$ cat config.mk
export PLATFORM = ihp-sg13g2
export DESIGN_NAME = prbs_pattern_gen
export DESIGN_NICKNAME = d
export VERILOG_FILES = /design/src/rtl/prbs_pkg.sv /design/src/rtl/lfsr_prbs_step.sv /design/src/rtl/prbs_pattern_gen.sv
export SDC_FILE = /design/constraint.sdc
export NUM_CORES = 1
export LEC_CHECK = 0
export BUFFER_PORTS_ARGS = -buffer_cell sg13g2_buf_4
export CAP_MARGIN = 40
export CORE_UTILIZATION = 50
export CTS_CLUSTER_DIAMETER = 50
export DETAILED_ROUTE_END_ITERATION = 12
export PLACE_DENSITY = 0.77
export SLEW_MARGIN = 25
export SYNTH_ARGS = -nofsm -noshare
export SYNTH_HDL_FRONTEND = slang
export SYNTH_SLANG_ARGS = --single-unit
export TNS_END_PERCENT = 10
$ cat constraint.sdc
create_clock -name clk -period 1.2 [get_ports clk]
set_input_delay 0 -clock clk [delete_from_list [all_inputs] [get_ports clk]]
set_output_delay 0 -clock clk [all_outputs]
set_load 0.05 [all_outputs]
$ cat src/rtl/prbs_pkg.sv
// Shared definitions for the PRBS pattern generator and its matching checker:
// mode encoding, per-polynomial width/tap constants and the reseed value.
package prbs_pkg;

  typedef enum logic [2:0] {
    MODE_PRBS7  = 3'd0,
    MODE_PRBS9  = 3'd1,
    MODE_PRBS15 = 3'd2,
    MODE_PRBS23 = 3'd3,
    MODE_PRBS31 = 3'd4,
    MODE_ALT    = 3'd5,
    MODE_ZERO_A = 3'd6,
    MODE_ZERO_B = 3'd7
  } prbs_mode_e;

  localparam int unsigned LFSR_W = 31;

  // W is the polynomial degree, T the second tap (x^W + x^T + 1)
  localparam int unsigned PRBS7_W  = 7;
  localparam int unsigned PRBS7_T  = 6;
  localparam int unsigned PRBS9_W  = 9;
  localparam int unsigned PRBS9_T  = 5;
  localparam int unsigned PRBS15_W = 15;
  localparam int unsigned PRBS15_T = 14;
  localparam int unsigned PRBS23_W = 23;
  localparam int unsigned PRBS23_T = 18;
  localparam int unsigned PRBS31_W = 31;
  localparam int unsigned PRBS31_T = 28;

  // All-ones covers the low W bits of every polynomial and starts MODE_ALT at phase 1
  localparam logic [LFSR_W-1:0] PRBS_SEED = '1;

  function automatic logic is_lfsr_mode(input prbs_mode_e m);
    return (m <= MODE_PRBS31);
  endfunction

endpackage

$ cat src/rtl/lfsr_prbs_step.sv
// Combinational DATA_WIDTH-bit advance of the 31-bit pattern state; bits_out[0]
// is the first generated bit. Shared with the far-end checker.
module lfsr_prbs_step
  import prbs_pkg::*;
#(
  parameter int DATA_WIDTH = 8
) (
  input  prbs_mode_e              mode,
  input  logic [LFSR_W-1:0]       state_in,
  output logic [LFSR_W-1:0]       state_out,
  output logic [DATA_WIDTH-1:0]   bits_out
);

  logic [LFSR_W-1:0] s_work;
  logic              nb;

  always_comb begin
    s_work   = state_in;
    nb       = 1'b0;
    bits_out = '0;
    for (int i = 0; i < DATA_WIDTH; i++) begin
      case (mode)
        MODE_PRBS7:  nb = s_work[PRBS7_W-1]  ^ s_work[PRBS7_T-1];
        MODE_PRBS9:  nb = s_work[PRBS9_W-1]  ^ s_work[PRBS9_T-1];
        MODE_PRBS15: nb = s_work[PRBS15_W-1] ^ s_work[PRBS15_T-1];
        MODE_PRBS23: nb = s_work[PRBS23_W-1] ^ s_work[PRBS23_T-1];
        MODE_PRBS31: nb = s_work[PRBS31_W-1] ^ s_work[PRBS31_T-1];
        MODE_ALT:    nb = s_work[0];
        default:     nb = 1'b0;
      endcase
      bits_out[i] = nb;
      // The alternating pattern keeps its phase in bit 0 so it runs on across words
      if (is_lfsr_mode(mode)) begin
        s_work = {s_work[LFSR_W-2:0], nb};
      end else if (mode == MODE_ALT) begin
        s_work[0] = ~s_work[0];
      end
    end
    state_out = s_work;
  end

endmodule

$ cat src/rtl/prbs_pattern_gen.sv
// Multi-pattern PRBS generator with valid/ready output, word-aligned reseed and
// optional single-bit error injection (enabled by defining PRBS_GEN_ERR_INJ_EN).
module prbs_pattern_gen
  import prbs_pkg::*;
#(
  parameter int DATA_WIDTH = 8,
  parameter int REVERSE    = 0,
  parameter int INVERT     = 0
) (
  input  logic                  clk,
  input  logic                  rst,
  input  logic                  enable,
  input  logic [2:0]            mode,
  input  logic                  reseed,
  input  logic                  inject_err,
  output logic [DATA_WIDTH-1:0] m_data,
  output logic                  m_valid,
  input  logic                  m_ready,
  output logic [15:0]           inj_count
);

  logic [LFSR_W-1:0]     lfsr_q, lfsr_d;
  prbs_mode_e            active_mode_q, active_mode_d;
  logic                  reseed_pend_q, reseed_pend_d;
  logic                  m_valid_q, m_valid_d;
  logic [DATA_WIDTH-1:0] m_data_q, m_data_d;

  logic                  load;
  logic [LFSR_W-1:0]     step_start, step_next;
  logic [DATA_WIDTH-1:0] gen_bits, ordered_bits, shaped_word, final_word;

  // A held word blocks loading until it is accepted
  assign load       = enable && (!m_valid_q || m_ready);
  assign step_start = reseed_pend_q ? PRBS_SEED : lfsr_q;

  lfsr_prbs_step #(
    .DATA_WIDTH (DATA_WIDTH)
  ) u_step (
    .mode      (active_mode_q),
    .state_in  (step_start),
    .state_out (step_next),
    .bits_out  (gen_bits)
  );

  for (genvar gi = 0; gi < DATA_WIDTH; gi++) begin : g_order
    if (REVERSE != 0) begin : g_lsb_first
      assign ordered_bits[gi] = gen_bits[gi];
    end else begin : g_msb_first
      assign ordered_bits[gi] = gen_bits[DATA_WIDTH-1-gi];
    end
  end

  assign shaped_word = (INVERT != 0) ? ~ordered_bits : ordered_bits;

`ifdef PRBS_GEN_ERR_INJ_EN
  logic        inj_pend_q, inj_pend_d;
  logic [15:0] inj_count_q, inj_count_d;
  logic        inj_fire;

  // A pulse arriving with a load corrupts that very word
  assign inj_fire = load && (inj_pend_q || inject_err);

  always_comb begin
    final_word    = shaped_word;
    final_word[0] = shaped_word[0] ^ inj_fire;
  end

  always_comb begin
    inj_pend_d  = inj_pend_q;
    inj_count_d = inj_count_q;
    if (inj_fire) begin
      inj_pend_d = 1'b0;
      if (inj_count_q != 16'hFFFF) begin
        inj_count_d = inj_count_q + 16'd1;
      end
    end else if (inject_err) begin
      inj_pend_d = 1'b1;
    end
  end

  always_ff @(posedge clk) begin
    if (rst) begin
      inj_pend_q  <= 1'b0;
      inj_count_q <= 16'd0;
    end else begin
      inj_pend_q  <= inj_pend_d;
      inj_count_q <= inj_count_d;
    end
  end

  assign inj_count = inj_count_q;
`else
  logic unused_inject_err;
  assign unused_inject_err = inject_err;
  assign final_word        = shaped_word;
  assign inj_count         = 16'd0;
`endif

  always_comb begin
    lfsr_d        = lfsr_q;
    active_mode_d = active_mode_q;
    reseed_pend_d = reseed_pend_q;
    m_valid_d     = m_valid_q;
    m_data_d      = m_data_q;
    if (load) begin
      lfsr_d        = step_next;
      m_data_d      = final_word;
      m_valid_d     = 1'b1;
      reseed_pend_d = 1'b0;
    end else if (m_valid_q && m_ready) begin
      m_valid_d = 1'b0;
    end
    // Requests seen this cycle only take effect at the following load
    if (mode != active_mode_q) begin
      active_mode_d = prbs_mode_e'(mode);
      reseed_pend_d = 1'b1;
    end
    if (reseed) begin
      reseed_pend_d = 1'b1;
    end
  end

  always_ff @(posedge clk) begin
    if (rst) begin
      lfsr_q        <= PRBS_SEED;
      active_mode_q <= MODE_PRBS7;
      reseed_pend_q <= 1'b0;
      m_valid_q     <= 1'b0;
      m_data_q      <= '0;
    end else begin
      lfsr_q        <= lfsr_d;
      active_mode_q <= active_mode_d;
      reseed_pend_q <= reseed_pend_d;
      m_valid_q     <= m_valid_d;
      m_data_q      <= m_data_d;
    end
  end

  assign m_data  = m_data_q;
  assign m_valid = m_valid_q;

endmodule
==> summary.md, run 1 <==
| Metric | Value |
|---|---|
| Outcome | `finished, violations left` |
| Failing checks | `setup timing` |
| DIE AREA | `19600 um^2` |
| Predominant post-synthesis flop cell | `dfrbpq_1` |
| Synthesized area | `between 5000 and 6000 um^2` |
| Die Y | `140 um` |
| CP Buf/Inv Count | `4` |
| Simple-Gate Fraction of Synth Area | `a little over a quarter` |
| First-pass GRT wire length | `approximately 19 mm` |
| Metal3 wire len | `around 5.3 mm` |
| CP Cell Sequence | `buf_8 -> buf_1 -> nor2b_2 -> nand3b_1 -> buf_4 -> nand4_1 -> buf_2 -> or3_2 -> mux2_1 -> a22oi_1` |
| Layout area overhead | `23.5%` |
| Max-slew violation count | `0` |
| Worst IR drop on VDD | `approximately 0.0035 V` |
| Synth area leaders | `dfrbpq_1, o21ai_1, xor2_1` |
| Hpwl dp | `9.18 mm` |
| Syn Inst Count | `between 300 and 400` |
| GRT Overall Usage | `under 10%` |
| Fmax | `735 MHz` |
| Die Wd | `approximately 140 um` |
| Worst Path Required | `1.30 ns` |
| Pin count of the biggest net entering global routing | `9` |
| Row cnt | `27` |
| Max Root-Sink Buffers | `2` |
| Metal2 Wirelength | `~6.0 mm` |
| Initial Util | `51.7%` |
| Setup clock skew after layout | `around 0.0065 ns` |
| Max-fanout violation count | `0` |
| Post-synthesis xor/xnor area fraction | `a little under a tenth` |
| Synth cell count leaders | `o21ai_1, dfrbpq_1, nor2_1` |
| Post-synthesis sequential area ratio | `between 30% and 40%` |
| Fill cell count | `577` |
| Post-layout min period | `~1.4 ns` |
| Via count | `~3100` |
| Cts bufs inserted | `9` |
| Setup ws final | `-0.161 ns` |
| Syn Area/Cell | `14.1 um^2` |
| Top-count cell post-synth | `o21ai_1` |
| CP max FO | `7` |
| Worst-skew pair later-pin latency | `around 0.23 ns` |
| Core area | `around 11000 um^2` |
| DRC | `0` |
| Largest family of logic cells by synthesized area | `simple AND/OR/NAND/NOR gates` |
| Number of DRC markers in iteration 0 | `~200` |
| Worst Setup End Kind | `flop` |
| Final hold violations | `0` |
| Total wire length | `between 10 and 15 mm` |
| Well tap count | `0` |
| RSZ-0062 raised after global routing | `yes` |
| Drt wl/cell | `23.1 um` |
| Reg power frac | `between 60% and 70%` |
| Clk network pwr share | `between 10% and 20%` |
| Worst-Margin Slew | `approximately 0.25 ns` |
| N_diodes | `0` |
| Via density | `a little under 6` |
| Unique masters post-synth | `36` |
| Clk sinks | `44` |
| Port buffer count | `16` |
| Net Sw Frac | `between 20% and 30%` |
| Global route overflow | `0` |
| Clock slew at reported path FFs | `0.05 ns` |
| ANT nets after route | `0` |
| Net switching power | `727 uW` |
| Int Pwr | `~2500 uW` |
| GP Congestion | `0.524` |
| Rel. slew slack | `about nine tenths` |
| Post-synthesis compound-gate area fraction | `about 14%` |
| Seq cells post-synth | `between 40 and 50` |
| Final setup violation count | `30` |
| Warning count from the yosys run | `1` |
| Tcrit/Tclk final | `113%` |
| Post-Place Cells | `about 500` |
| Dominant cell type by area after synthesis | `dfrbpq_1` |
| Vias in the first global route | `2998` |
| Boundary Pins | `34` |
| Final Non-Filler Cells | `approximately 520` |
| Pleak | `0.276 uW` |
| Number of max-cap violations | `0` |
| First-pass DRT Iterations | `4` |
| Fin nets | `530` |
| Metal4 WL | `around 750 um` |
| PwrDens | `roughly 470 nW/um^2` |
| Comb pwr share | `about a fifth` |
| Crit-path leading delay family | `simple AND/OR/NAND/NOR gates` |
| H-tree levels | `3` |
| CTS tree | `done` |
| Share of cells above drive strength 1 | `a little over an eighth` |
| Slowest cell on crit path | `dfrbpq_2` |
| Root buf cell | `buf_4` |
| Critical path arrival | `about 1.5 ns` |
| Core Util, Final | `between 60% and 70%` |
| Max incr delay on CP | `around 0.21 ns` |
| Critical path type | `flop to flop` |
| Post-synth top area share | `between 30% and 40%` |
| CP startpoint kind | `flop` |
| Dpl ws | `-0.0958 ns` |
| Mux cell area share after synthesis | `under 10%` |
| Hold Crit Class | `input pin to flop` |
| Initial antenna violation count | `0` |
[registers in the layout, summed over array words and instances, names as in the netlist]
register       flops
lfsr_q            31
reseed_pend_q      1
m_valid            1
m_data             8
active_mode_q      3
[final timing paths]
kind | cells past startpoint | slack (ns) | to | from
max | 10 | -0.16 | lfsr_q[0] | active_mode_q[1]
min | 3 | 0.04 | lfsr_q[8] | rst
max reg2reg | 10 | -0.16 | lfsr_q[0] | active_mode_q[1]
min reg2reg | 2 | 0.32 | m_data[6] | m_data[6]
[power groups by stage]
stage	Clock, uW	Combinational, uW	Sequential, uW
finish	611	596	1980
global route	698	646	1980
CTS	631	552	1970
detailed placement	0	528	1990
global placement	0	519	1990
floorplan	0	361	2010
[layout make-up]
| type | count | area [um^2] | share of cell area, % |
|---|---|---|---|
| Tie cell | 60 | 435 | 6.41 |
| Inverter | 14 | 76.2 | 1.12 |
| Sequential cell | 44 | 2160 | 31.8 |
| Clock inverter | 4 | 21.8 | 0.321 |
| Clock buffer | 9 | 131 | 1.92 |
| Multi-Input combinational cell | 289 | 2910 | 42.8 |
| Timing Repair Buffer | 103 | 1060 | 15.6 |
[per-layer routing]
layer / part of all wire, % / track usage (%)
Metal5: 0 / 0
Metal4: 6.2 / 0.334
Metal3: 44 / 13.4
Metal2: 50 / 21.7
[cell families after synthesis]
| family | after synthesis |
|---|---|
| other | 2 |
| AO/OA/AOI/OAI | 80 |
| multiplexers | 5 |
| XOR/XNOR | 36 |
| buffers and inverters | 55 |
| flip-flops | 44 |
| AND/OR/NAND/NOR | 168 |
[timing repair]
| item | in CTS | in global routing |
|---|---|---|
| hold buffers | 5 | 0 |
| cloned | 0 | 0 |
| gates resized for setup | 8 | 17 |
| setup buffers | 4 | 15 |
| pin swaps | 11 | 15 |
| endpoints found under the hold margin | 5 | 0 |
| endpoints found under the setup margin | 37 | 37 |
[worst reg2reg max path, delay by kind of cell (launching register included)]
kind / cells / stage delay (ns)
buf+inv: 4 / 0.39
flops: 1 / 0.21
compound gates: 1 / 0.08
mux: 1 / 0.14
simple gates: 4 / 0.41
[placed cells by master (no fill, tap or decap), types with 3 or more instances in the layout]
cell type	Yosys	routed
xor2_1	30	30
xnor2_1	6	6
nand3b_1	4	4
nand2_1	33	31
nor2b_2	1	3
a21oi_1	10	10
buf_2	3	16
nand3_1	20	20
tiehi	1	44
nand2b_1	8	8
dfrbpq_2	0	3
buf_4	2	30
dfrbpq_1	44	41
a221oi_1	5	5
tielo	1	16
nor2_2	1	5
inv_1	14	18
or2_1	9	9
buf_8	2	5
nand4_1	3	3
nor2b_1	9	7
a22oi_1	13	13
dlygate4sd3_1	0	5
nor2_1	44	40
mux2_1	5	5
nor3_1	9	8
o21ai_1	51	51
and2_1	16	16
and4_1	3	3
buf_1	33	56
[per-stage QoR]
step	cell area [um^2]	power (uW)	TNS [ns]	hold WS, ns
floorplan	5920	2370	0	0.0901
global placement	6300	2510	-1.16	0.162
detailed placement	6300	2520	-1.79	0.163
CTS	6600	3160	-1.44	0.0339
global route	6790	3320	-5.10	0.0236
finish	6790	3180	-2.09	0.0413
No activity file was read; power rests on OpenSTA's default activity.
==> run 2, diff against run 1 <==
Settings changed: RECOVER_POWER set to 50.
==> run 2 against run 1 <==
The flow still finishes with violations (setup timing); sequential cell count unchanged; sequential share of layout area increased by 0.14 points; register-to-register slack about the same; core utilization decreased by 0.27 points; wire length about the same; final area decreased by 0.43%; critical path type unchanged; critical endpoint unchanged.
==> summary.md, run 2 (synthesis results as in run 1) <==
| Metric | Value |
|---|---|
| Die Y | `roughly 140 um` |
| Global route overflow | `0` |
| Layout area overhead | `23.0%` |
| Max Root-Sink Buffers | `2` |
| CP max FO | `7` |
| Metal4 WL | `between 700 and 800 um` |
| Pleak | `about 0.28 uW` |
| Dpl ws | `-0.0958 ns` |
| Fmax | `about 740 MHz` |
| Well tap count | `0` |
| Via density | `5.89` |
| Root buf cell | `buf_4` |
| Initial Util | `a little over 50%` |
| Clk sinks | `44` |
| Outcome | `finished, violations left` |
| Port buffer count | `16` |
| First-pass GRT wire length | `18.9 mm` |
| GP Congestion | `between 0.5 and 0.6` |
| Row cnt | `27` |
| Vias in the first global route | `2998` |
| Worst-skew pair later-pin latency | `0.23 ns` |
| Worst Setup End Kind | `flop` |
| Worst-Margin Slew | `around 0.26 ns` |
| RSZ-0062 raised after global routing | `yes` |
| Metal2 Wirelength | `6.08 mm` |
| Setup clock skew after layout | `between 0.006 and 0.007 ns` |
| Setup ws final | `-0.158 ns` |
| Number of DRC markers in iteration 0 | `around 200` |
| Post-layout min period | `about 1.4 ns` |
| Worst IR drop on VDD | `approximately 0.0036 V` |
| DIE AREA | `around 20000 um^2` |
| Hold Slack | `about 0.052 ns` |
| Critical path arrival | `1.46 ns` |
| Final hold violations | `0` |
| Critical path type | `flop to flop` |
| Drt wl/cell | `23.1 um` |
| Commonest cells after routing, fill and taps aside | `buf_1, o21ai_1, tiehi` |
| First-pass DRT Iterations | `5` |
| CTS tree | `done` |
| Largest Register | `lfsr_q` |
| H-tree levels | `3` |
| GRT Overall Usage | `8.60%` |
| Setup_tns | `-2.06 ns` |
| CP startpoint kind | `flop` |
| Clock slew at reported path FFs | `around 0.050 ns` |
| Fin nets | `530` |
| Commonest non-fill, non-tap cell in the layout | `buf_1` |
| Rel. slew slack | `89.7%` |
| Hpwl dp | `between 9 and 10 mm` |
| Via count | `3079` |
| CP Cell Sequence | `buf_8 -> buf_1 -> nor2b_2 -> nand3b_1 -> buf_4 -> nand4_1 -> buf_2 -> or3_2 -> mux2_1 -> a22oi_1` |
| DRC | `0` |
| Share of cells above drive strength 1 | `approximately an eighth` |
| Boundary Pins | `34` |
| Final setup violation count | `31` |
| Metal3 wire len | `around 5.3 mm` |
| Max-fanout violation count | `0` |
| Slowest cell on crit path | `dfrbpq_2` |
| Cts bufs inserted | `9` |
| Number of max-cap violations | `0` |
| Die Wd | `140 um` |
| Failing checks | `setup timing` |
| Worst Path Required | `about 1.3 ns` |
| Hold Crit Class | `input pin to flop` |
| Total wire length | `~12 mm` |
| Fill cell count | `between 500 and 600` |
| Pin count of the biggest net entering global routing | `9` |
| ANT nets after route | `0` |
| Initial antenna violation count | `0` |
| Max reg flops | `31` |
| Max-slew violation count | `0` |
| Tcrit/Tclk final | `113%` |
| PwrDens | `roughly 470 nW/um^2` |
| Core area | `about 11000 um^2` |
| N_diodes | `0` |
| Max incr delay on CP | `0.21 ns` |
## run 2: cell count changes in the layout (fill, tap and decap cells not counted)
cell	change
buf_1	+4
buf_4	-7
dlygate4sd2_1	+3
## run 2: layer usage
layer | up-vias | share of wire (%) | GRT usage (%)
Metal1 | 1536 | - | -
Metal5 | - | 0.21 | 0
Metal2 | 1392 | 50 | 21.7
Metal4 | 3 | 6.1 | 0.334
Metal3 | 148 | 43 | 13.4
## run 2: worst max-delay path, delay by kind of cell (launching register included)
| kind | cells | cell delay [ns] |
|---|---|---|
| simple gates | 4 | 0.41 |
| flops | 1 | 0.21 |
| buf+inv | 4 | 0.38 |
| mux | 1 | 0.14 |
| compound gates | 1 | 0.08 |
## run 2: through the flow
step	total power (uW)	instance area, um^2	util, %	std cells
floorplan	2370	5920	-	448
global placement	2510	6300	59.3	488
detailed placement	2520	6300	59.3	488
CTS	3160	6600	62.1	510
global route	3320	6760	63.6	523
finish	3180	6760	63.6	523
## run 2: cell type report
| cell class | count | area, um^2 | share of cell area (%) |
|---|---|---|---|
| Clock buffer | 9 | 131 | 1.93 |
| Clock inverter | 4 | 21.8 | 0.322 |
| Inverter | 14 | 76.2 | 1.13 |
| Multi-Input combinational cell | 289 | 2910 | 43.0 |
| Sequential cell | 44 | 2160 | 32.0 |
| Tie cell | 60 | 435 | 6.44 |
| Timing Repair Buffer | 103 | 1030 | 15.2 |
## run 2: path summary, 6_finish.rpt
kind	start	to	slack (ns)	depth (start not counted)
setup / recovery	active_mode_q[1]	lfsr_q[0]	-0.16	10
hold / removal	m_ready	m_valid	0.05	3
setup reg to reg	active_mode_q[1]	lfsr_q[0]	-0.16	10
hold reg to reg	m_data[6]	m_data[6]	0.32	2
## run 2: where the power goes
group | switching, uW | internal (uW)
registers | 51.4 | 1920
clock network | 327 | 285
logic | 349 | 240
total | 727 | 2450
## run 2: timing repair
item | 4_1_cts | 5_1_grt
gates cloned | 0 | 0
gates resized for setup | 8 | 17
endpoints found under the setup margin | 37 | 37
hold buffers | 5 | 0
setup buffers | 4 | 15
pin swaps | 11 | 15
hold endpoints to repair | 5 | 0
==> run 3, diff against run 2 <==
Settings changed: ABC_AREA set to 1, PLACE_DENSITY 0.77 to 0.76.
==> run 3 against run 2 <==
The flow still finishes with violations (setup timing); register-to-register slack worse by 0.36 ns; combinational power grew 80%; final area grew 32%; sequential power grew 3%; worst hold slack better by 0.096 ns; largest power group unchanged; clock power is 4.6% higher; critical path type unchanged; wire length up 33%; synthesized area rose by 22%; highest routed layer unchanged; first-iteration DRC count increased by 50%.
==> summary.md, run 3 <==
| Metric | Value |
|---|---|
| Worst Setup End Kind | `flop` |
| Unique masters post-synth | `34` |
| Critical path type | `flop to flop` |
| Seq cells post-synth | `44` |
| Warning count from the yosys run | `1` |
| H-tree levels | `3` |
| Final setup violation count | `16` |
| N_diodes | `0` |
| DIE AREA | `roughly 23000 um^2` |
| DRC | `0` |
| Metal3 wire len | `roughly 7 mm` |
| Top-count cell post-synth | `nand2_1` |
| Setup clock skew after layout | `~0.0074 ns` |
| Final Non-Filler Cells | `approximately 800` |
| Share of cells above drive strength 1 | `a little under a fifth` |
| Worst-skew pair later-pin latency | `0.24 ns` |
| Failing checks | `setup timing` |
| Vias in the first global route | `4378` |
| CP Cell Sequence | `inv_2 -> nand2_2 -> nand2_2 -> buf_2 -> nand2_1 -> inv_1 -> nor2_2 -> nand2_2 -> nand2_2 -> nor2_2 -> nor2_2 -> nand2_2 -> nand2_2 -> buf_2 -> nand2_2 -> nand2b_2 -> nand3_1 -> and2_2 -> nand2_2 -> nand2_2 -> nand2_2` |
| Worst IR drop on VDD | `approximately 0.008 V` |
| Clk sinks | `between 40 and 50` |
| First-pass GRT wire length | `25.8 mm` |
| Core Util, Final | `a little under 70%` |
| PwrDens | `418 nW/um^2` |
| Row cnt | `30` |
| Syn Inst Count | `552` |
| Net switching power | `about 1000 uW` |
| Rel. slew slack | `between 90% and 100%` |
| Commonest cells after routing, fill and taps aside | `buf_1, nand2_1, o21ai_1` |
| Post-synth top area share | `32.1%` |
| Slowest cell on crit path | `dfrbpq_2` |
| Metal2 Wirelength | `approximately 7.8 mm` |
| Cell count of the worst hold path | `6` |
| Hold path start | `enable` |
| Crit path top cell by count | `nand2_2` |
| Max-fanout violation count | `0` |
| Via count | `4382` |
| GP Congestion | `0.554` |
| Max-slew violation count | `0` |
| Outcome | `finished, violations left` |
| Worst-Margin Slew | `approximately 0.23 ns` |
| Setup_tns | `-5.21 ns` |
| Tcrit/Tclk final | `143%` |
| Port buffer count | `16` |
| R2R Path Start | `active_mode_q[1]` |
| Post-synthesis sequential area ratio | `about a third` |
| Synth area leaders | `dfrbpq_1, nand2_1, o21ai_1` |
| Syn Area/Cell | `about 12 um^2` |
| Setup ws final | `-0.519 ns` |
| Worst Setup SP | `active_mode_q[1]` |
| ANT nets after route | `0` |
| Well tap count | `0` |
| CP max FO | `5` |
| Max Root-Sink Buffers | `2` |
| Predominant post-synthesis flop cell | `dfrbpq_1` |
| CTS tree | `done` |
| Via density | `approximately 5.5` |
| RSZ-0062 raised after global routing | `yes` |
| Critical R2R Capture | `lfsr_q[1]` |
| Final hold violations | `0` |
| Hold Crit Class | `input pin to flop` |
| Drt wl/cell | `around 20 um` |
| Pleak | `0.315 uW` |
| Crit-path leading delay family | `simple AND/OR/NAND/NOR gates` |
| Net Sw Frac | `between 20% and 30%` |
| Max reg flops | `31` |
| Hold Slack | `0.148 ns` |
| Critical path arrival | `1.84 ns` |
| Worst hold endpoint | `lfsr_q[13]` |
| Post-layout min period | `~1.7 ns` |
| Core area | `roughly 13000 um^2` |
| Boundary Pins | `34` |
| Total wire length | `16.1 mm` |
| Hpwl dp | `about 13 mm` |
| Worst Path Required | `~1.3 ns` |
| Post-Place Cells | `between 700 and 800` |
| Number of cells on the critical path | `21` |
| Clock slew at reported path FFs | `0.05 ns` |
| Synthesized area | `between 6000 and 7000 um^2` |
| Initial antenna violation count | `0` |
| Dominant cell type by area after synthesis | `dfrbpq_1` |
| Largest Register | `lfsr_q` |
| Reg power frac | `54.3%` |
| Int Pwr | `about 2700 uW` |
| Fin nets | `809` |
| Layout area overhead | `32.8%` |
| Worst Reg2Reg Path Length in Cells | `21` |
| Commonest non-fill, non-tap cell in the layout | `buf_1` |
| Comb pwr share | `between 20 and 30%` |
| Die Y | `~150 um` |
| First-pass DRT Iterations | `5` |
| GRT Overall Usage | `9.85%` |
| Fmax | `~580 MHz` |
| Die Wd | `roughly 150 um` |
| Cts bufs inserted | `9` |
| CP startpoint kind | `flop` |
| CP Buf/Inv Count | `4` |
| Number of max-cap violations | `0` |
| Global route overflow | `0` |
| Slack of the worst reg-to-reg path | `-0.52 ns` |
| Pin count of the biggest net entering global routing | `9` |
| Clk network pwr share | `~17%` |
| Synth cell count leaders | `nand2_1, o21ai_1, nor2_1` |
| Initial Util | `about half` |
| Number of DRC markers in iteration 0 | `~300` |
| Metal4 WL | `around 1.3 mm` |
| Max incr delay on CP | `0.21 ns` |
| Root buf cell | `buf_4` |
## run 3: changes by cell type after synthesis, sizes merged, moves of 7 or more
cell / previous run / this run
inv: 14 / 42
o21ai: 51 / 70
a21oi: 10 / 38
a22oi: 13 / 5
nand3: 20 / 35
and2: 16 / 3
or2: 9 / 2
nor2: 45 / 80
xor2: 30 / 10
nand2: 33 / 121
## run 3: worst max-delay path by stage
stage,endpoint
final,lfsr_q[1]
after global routing,lfsr_q[1]
after CTS,lfsr_q[1]
after detailed placement,lfsr_q[1]
after global placement,lfsr_q[1]
after floorplan,lfsr_q[0]
## run 3: layout make-up
class,instances,area [um^2]
fillers,696,4190
inverters,42,265
clock buffers,9,131
tie cells,60,435
multi-input cells,417,3920
repair buffers,226,1990
clock inverters,4,21.8
flip-flops and latches,44,2160
## run 3: logic make-up (layout without fill, tap and decap cells)
kind of cell / after synthesis / count (layout) / synth area share (%)
flops: 44 / 44 / 32.1
xor+xnor: 22 / 22 / 4.75
simple gates: 278 / 278 / 35.2
other cells: 2 / 60 / 0.216
compound gates: 117 / 117 / 16.3
buf+inv: 89 / 281 / 11.5
## run 3: per-layer routing
layer	GRT usage, %	up-vias	share of wire (%)
Metal4	0.569	12	8.1
Metal2	24.5	1913	48
Metal5	0	-	0.65
Metal3	15.4	215	43
Metal1	-	2242	-
## run 3: worst reg2reg max path, stage delays in order (launching register included)
cell	delay (ns)
dfrbpq_2	0.21
inv_2	0.04
nand2_2	0.04
nand2_2	0.13
buf_2	0.13
nand2_1	0.05
inv_1	0.07
nor2_2	0.09
nand2_2	0.06
nand2_2	0.04
nor2_2	0.04
nor2_2	0.08
nand2_2	0.06
nand2_2	0.05
buf_2	0.09
nand2_2	0.05
nand2b_2	0.03
nand3_1	0.09
and2_2	0.12
nand2_2	0.04
nand2_2	0.06
nand2_2	0.04
## run 3: repair_timing
action / 4_1_cts / 5_1_grt
hold endpoints to repair: 9 / 0
cloned: 0 / 0
setup endpoints to repair: 19 / 21
setup buffers: 14 / 3
gates resized for setup: 41 / 15
hold buffers: 6 / 0
pin swaps: 10 / 9
## run 3: power groups by stage
stage | logic, uW | clock network, uW | registers [uW]
3_3_place_gp | 950 | 0 | 2040
4_1_cts | 1040 | 664 | 2030
5_1_grt | 1160 | 730 | 2030
2_1_floorplan | 611 | 0 | 2080
6_report | 1060 | 641 | 2030
3_5_place_dp | 971 | 0 | 2050
## run 3: stage by stage
step | setup WS (ns) | area, um^2 | total power [uW]
2_1_floorplan | -0.273 | 7150 | 2690
3_3_place_gp | -0.645 | 8380 | 2990
3_5_place_dp | -0.702 | 8380 | 3020
4_1_cts | -0.465 | 8920 | 3730
5_1_grt | -0.613 | 8930 | 3920
6_report | -0.519 | 8930 | 3730
